--- config.mk ---
export PLATFORM = ihp-sg13g2
export DESIGN_NAME = seq_divider16
export DESIGN_NICKNAME = d
export VERILOG_FILES = /design/src/rtl/seq_divider16.sv
export SDC_FILE = /design/constraint.sdc
export NUM_CORES = 1
export LEC_CHECK = 0
export ABC_AREA = 0
export BUFFER_PORTS_ARGS = -buffer_cell sg13g2_buf_4
export CAP_MARGIN = 20
export CORE_ASPECT_RATIO = 0.9
export CORE_UTILIZATION = 35
export DETAILED_ROUTE_END_ITERATION = 8
export GPL_TIMING_DRIVEN = 0
export PLACE_DENSITY = 0.62
export SLEW_MARGIN = 40
export SYNTH_ARGS = -nofsm -noshare
export SYNTH_HDL_FRONTEND = slang
export SYNTH_SLANG_ARGS = --single-unit
--- constraint.sdc ---
create_clock -name clk -period 2.4 [get_ports clk]
set_input_delay 0.12 -clock clk [delete_from_list [all_inputs] [get_ports clk]]
set_output_delay 0.12 -clock clk [all_outputs]
set_load 0.01 [all_outputs]
--- src/rtl/seq_divider16.sv ---
// -----------------------------------------------------------------------------
// seq_divider16
//   Multi-cycle restoring divider, unsigned or two's-complement signed. It
//   produces one quotient bit per clock and sits beside the carry-select
//   add/sub unit in the arithmetic block.
//
//   Handshake (both sides): a transfer happens on the rising edge where
//   valid and ready are both high. in_ready is high only in IDLE; out_valid is
//   high only in DONE, and the result outputs are held stable until the
//   consumer raises out_ready. Inputs are sampled only on the accept edge.
//
// Ports
//   clk, rst_n            clock, asynchronous active-low reset
//   in_valid / in_ready   operation handshake
//   dividend, divisor     operands, WIDTH bits
//   mod                   0 = unsigned, 1 = signed
//   out_valid / out_ready result handshake
//   quotient, remainder   registered results
//   div_by_zero           divisor was zero for this result
//   overflow              signed MIN / -1 for this result
//   dbg_state             current FSM state (IDLE=0, CALC=1, FIX=2, DONE=3)
// -----------------------------------------------------------------------------
module seq_divider16 #(
  parameter int WIDTH = 16
) (
  input  logic             clk,
  input  logic             rst_n,
  input  logic             in_valid,
  output logic             in_ready,
  input  logic [WIDTH-1:0] dividend,
  input  logic [WIDTH-1:0] divisor,
  input  logic             mod,
  output logic             out_valid,
  input  logic             out_ready,
  output logic [WIDTH-1:0] quotient,
  output logic [WIDTH-1:0] remainder,
  output logic             div_by_zero,
  output logic             overflow,
  output logic [1:0]       dbg_state
);

  localparam logic [1:0] S_IDLE = 2'd0;
  localparam logic [1:0] S_CALC = 2'd1;
  localparam logic [1:0] S_FIX  = 2'd2;
  localparam logic [1:0] S_DONE = 2'd3;

  localparam int CW = $clog2(WIDTH);

  logic [1:0]       state;
  logic [CW-1:0]    cnt;
  logic [WIDTH-1:0] dvd;     // dividend magnitude; quotient bits shift in at the LSB
  logic [WIDTH-1:0] dvs;     // divisor magnitude
  logic [WIDTH-1:0] p;       // partial remainder
  logic             mode_q;
  logic             neg_a;
  logic             neg_b;
  logic             ovf_q;

  // The shifted partial remainder can need WIDTH+1 bits in unsigned mode
  // (divisor magnitude up to 2^WIDTH-1), so keep the bit that falls out of p.
  logic [WIDTH:0]   shifted;
  logic [WIDTH+1:0] diff;
  logic [WIDTH-1:0] q_fix;
  logic [WIDTH-1:0] r_fix;
  logic [WIDTH-1:0] abs_a;
  logic [WIDTH-1:0] abs_b;

  assign in_ready  = (state == S_IDLE);
  assign out_valid = (state == S_DONE);
  assign dbg_state = state;

  assign shifted = {p, dvd[WIDTH-1]};
  assign diff    = {1'b0, shifted} - {2'b00, dvs};

  assign abs_a = (mod && dividend[WIDTH-1]) ? -dividend : dividend;
  assign abs_b = (mod && divisor[WIDTH-1])  ? -divisor  : divisor;

  // Sign fix-up. For MIN / -1 both signs are negative, so the unsigned
  // magnitude quotient (2^(WIDTH-1)) already reads as MIN with remainder 0.
  assign q_fix = (mode_q && (neg_a ^ neg_b)) ? -dvd : dvd;
  assign r_fix = (mode_q && neg_a) ? -p : p;

  always_ff @(posedge clk or negedge rst_n) begin
    if (!rst_n) begin
      state       <= S_IDLE;
      cnt         <= '0;
      dvd         <= '0;
      dvs         <= '0;
      p           <= '0;
      mode_q      <= 1'b0;
      neg_a       <= 1'b0;
      neg_b       <= 1'b0;
      ovf_q       <= 1'b0;
      quotient    <= '0;
      remainder   <= '0;
      div_by_zero <= 1'b0;
      overflow    <= 1'b0;
    end else begin
      case (state)
        S_IDLE: begin
          if (in_valid) begin
            mode_q      <= mod;
            neg_a       <= mod & dividend[WIDTH-1];
            neg_b       <= mod & divisor[WIDTH-1];
            dvd         <= abs_a;
            dvs         <= abs_b;
            p           <= '0;
            cnt         <= CW'(WIDTH - 1);
            ovf_q       <= mod && (dividend == {1'b1, {(WIDTH-1){1'b0}}})
                               && (divisor == {WIDTH{1'b1}});
            div_by_zero <= 1'b0;
            overflow    <= 1'b0;
            if (divisor == '0) begin
              quotient    <= '1;
              remainder   <= dividend;
              div_by_zero <= 1'b1;
              state       <= S_DONE;
            end else begin
              state <= S_CALC;
            end
          end
        end
        S_CALC: begin
          if (!diff[WIDTH+1]) begin
            p   <= diff[WIDTH-1:0];
            dvd <= {dvd[WIDTH-2:0], 1'b1};
          end else begin
            p   <= shifted[WIDTH-1:0];
            dvd <= {dvd[WIDTH-2:0], 1'b0};
          end
          cnt <= cnt - 1'b1;
          if (cnt == '0) state <= S_FIX;
        end
        S_FIX: begin
          quotient  <= q_fix;
          remainder <= r_fix;
          overflow  <= ovf_q;
          state     <= S_DONE;
        end
        default: begin
          if (out_ready) state <= S_IDLE;
        end
      endcase
    end
  end

endmodule

==> results.md <==
- Status: finished with violations
- Failing checks: fanout limit
- H-tree Lvls: 4
- Worst-Skew Late Latency: between 300 and 400 ps
- Number of global-route vias before repair: ~5800
- Total Nets Final: 933
- Tap cells: 0
- CTS tree: built
- Mapped Nets: between 700 and 800
- Sequential area share after synthesis: 0.401
- PortBufs: slightly above 70
- Largest area contributor in the netlist: dfrbpq_1
- Synthesized flop and latch total: just over 90
- Largest fanout on the critical path: 8
- IO Pins: between 70 and 80
- Final core occ: 0.432
- CP Buf/Inv Count: 7
- Clock Pin Slew Worst Setup and Hold Paths: 30 ps
- Final Hold Viols: 0
- DIE WIDTH: 224 um
- RePlAce Congestion: 0.504
- Simple-gate share of the synthesized area: 0.212
- DR vias/cell: roughly 6.2
- Most frequent cell after synthesis: dfrbpq_1
- Slowest CP cell: dlygate4sd3_1
- Syn. warnings: 1
- Syn-to-layout area delta: 20.4%
- GRT overflow: 0
- DRT antenna net count: 0
- Rel. slew slack: 0.858
- Slew @ Worst Pin: between 300 and 400 ps
- Share of cells above drive strength 1: 0.145
- CTS Buf Count: 17
- Cell Pwr Density: between 600 and 700 mW/mm2
- Crit path cell chain: dlygate4sd3_1, buf_4, nor4_2, and4_1, nor2b_2, nand4_1, nor3_2, nand2b_2, or4_1, buf_4, buf_4, buf_2, buf_4, buf_2, a22oi_1
- Worst path top cell family by delay: simple AND/OR/NAND/NOR gates
- Crit-path max cell delay: between 300 and 400 ps
- Post-DP HPWL: around 21000 um
- Reg2reg setup slack: ~190 ps
- Post-synthesis instance area: 0.0112 mm2
- Pins Over Slew Limit: 0
- Worst hold path type: input pin to flop
- Sink Count: between 90 and 100
- Synth top area share: 0.401
- Critical Path RT: 2560 ps
- Crit start category: input pin
- Number of cell rows: between 40 and 50
- Kind of end point of the critical path: flop
- Global-route wire length before repair: between 40000 and 50000 um
- Clock skew: approximately 9.5 ps
- Most frequent cells after synthesis: dfrbpq_1 (92), nand2_1 (84), nor2_1 (77), o21ai_1 (74), xnor2_1 (54)
- Final setup violation count: 0
- Vias after detailed routing: ~5600
- Top FF cell, synth: dfrbpq_1
- Mux contribution to synthesized area: 0.0275
- # diodes: 0
- Number of max-fanout violations in the final report: 1
- Syn_area_per_cell: between 15 and 20 um2
- # DRC: 0
- Max-cap viol count: 0
- Routed WL: between 20000 and 30000 um
- Routed WL per cell: approximately 30 um
- Leakage: roughly 1200 nW
- VDD IR max: 11.0 mV
- Min Tclk post-route: between 2000 and 2500 ps
- Post-Syn Instances: approximately 750
- Maximum root-to-sink buffer count: 2
- Core footprint: ~0.031 mm2
- FMAX: between 400 and 500 MHz
- Unique cell type count in the Yosys netlist: 36
- First-pass DRT Iterations: 4
- Final worst path period share: 0.929
- Setup CP Type: input pin to flop
- Largest family of logic cells by synthesized area: simple AND/OR/NAND/NOR gates
- Placed cells: 870
- Hold slack: 32.7 ps
- Critical Path AT: 2390 ps
- CTS root buffer: buf_8
- Iter 0 DRT Violations: 212
- RSZ-0062 raised after global routing: no
- Largest net degree at the start of global routing: 17
- Non-Filler Instances: 898
- Die ar.: between 0.04 and 0.05 mm2
- Die H: roughly 200 um
- XOR/XNOR Fraction of Synth Area: 0.105
- Starting Density: 0.359
- Antenna violations before repair: 0
- Complex-gate fraction of the synthesized area: 0.166
- CP most frequent cell: buf_4
- Global router's overall resource usage: 0.0768
- Largest cells by area after synthesis: dfrbpq_1 (40%), xnor2_1 (7.0%), o21ai_1 (6.0%)
==> registers in the layout (all words and copies together) (netlist names) <==
register	flops
quotient	16
remainder	16
dbg_state	2
div_by_zero	1
p	16
dvd	16
neg_a	1
dvs	16
ovf_q	1
neg_b	1
cnt	4
mode_q	1
overflow	1
==> power breakdown <==
group          internal, mW  switching [mW]  total [mW]
registers              3.11           0.330        3.44
logic                  2.05            2.20        4.26
clock network          1.00           0.489        1.49
total                  6.17            3.02        9.19
==> cells in the final DEF (no fill, tap or decap), types with 2 or more instances in the layout <==
cell	synthesis	layout
xnor2_1	54	54
buf_8	11	12
a21oi_1	38	38
and2_1	9	9
or3_1	7	7
buf_1	31	80
and4_1	4	4
o21ai_1	74	74
nor4_1	7	7
or4_1	3	3
a21o_1	13	13
mux2_1	17	17
dlygate4sd2_1	2	2
buf_4	13	85
or2_1	4	4
nand4_1	6	6
nor2b_1	13	13
xor2_1	27	27
nor3_1	18	18
dlygate4sd3_1	0	3
dfrbpq_1	92	92
and3_1	4	4
nand3_1	14	14
nor2_1	77	77
a22oi_1	39	39
nor2b_2	2	2
a221oi_1	18	18
nand2b_1	17	17
buf_16	2	18
nand2_1	84	84
nand3b_1	5	5
buf_2	1	9
inv_1	35	39
==> worst register-to-register path: cells and delay by family (launching register included) <==
kind	cells	stage delay [ps]
AND/OR/NAND/NOR	5	610
buffers and inverters	6	650
XOR/XNOR	1	130
flip-flops	1	210
AO/OA/AOI/OAI	4	500
==> logic make-up after synthesis <==
group                  after synthesis
XOR/XNOR                            81
multiplexers                        17
buffers and inverters               95
AND/OR/NAND/NOR                    278
flip-flops                          92
AO/OA/AOI/OAI                      182
==> timing repair <==
action                                  4_1_cts  5_1_grt
setup buffers                                 2        2
resized for setup                             0        7
hold endpoints to repair                      4        0
hold buffers                                  3        0
endpoints found under the setup margin       13       29
pin swaps                                     1        4
==> per-stage QoR <==
| step | total power [mW] | setup slack, ps | TNS (ps) | cell area [um2] |
|---|---|---|---|---|
| 6_report | 9.19 | 171 | 0 | 13500 |
| 5_1_grt | 9.78 | 22.6 | 0 | 13500 |
| 4_1_cts | 9.20 | 21.1 | 0 | 13500 |
| 3_5_place_dp | 7.65 | -61.0 | -445 | 12700 |
| 3_3_place_gp | 7.46 | 320 | 0 | 12300 |
| 2_1_floorplan | 6.33 | 563 | 0 | 11200 |
==> final cells by class <==
type                       instances  area [um2]
buffer                            60         802
sequential                        92        4510
multi-input combinational        558        5740
inverter                          35         191
clock inverter                     4        21.8
fill                            1900       17800
clock buffer                      17         749
timing repair buffer             132        1520
==> path summary, 6_finish.rpt <==
kind / startpoint / cells past startpoint / to
setup / recovery: divisor[0] / 15 / quotient[14]
hold / removal: divisor[8] / 3 / dvs[8]
setup reg to reg: p[7] / 16 / p[13]
hold reg to reg: dvs[11] / 2 / dvs[11]
max in group asynchronous: rst_n / 4 / dvs[0]
min in group asynchronous: rst_n / 3 / remainder[7]
==> per-layer routing <==
metal | vias up | routed length, um | global-route usage
Metal1 | 2937 | - | -
Metal2 | 2561 | 12400 | 0.168
Metal3 | 90 | 13200 | 0.141
Metal5 | - | 0 | 0
Metal4 | 0 | 680 | 0.00135
Power figures use the tool's default switching activity.
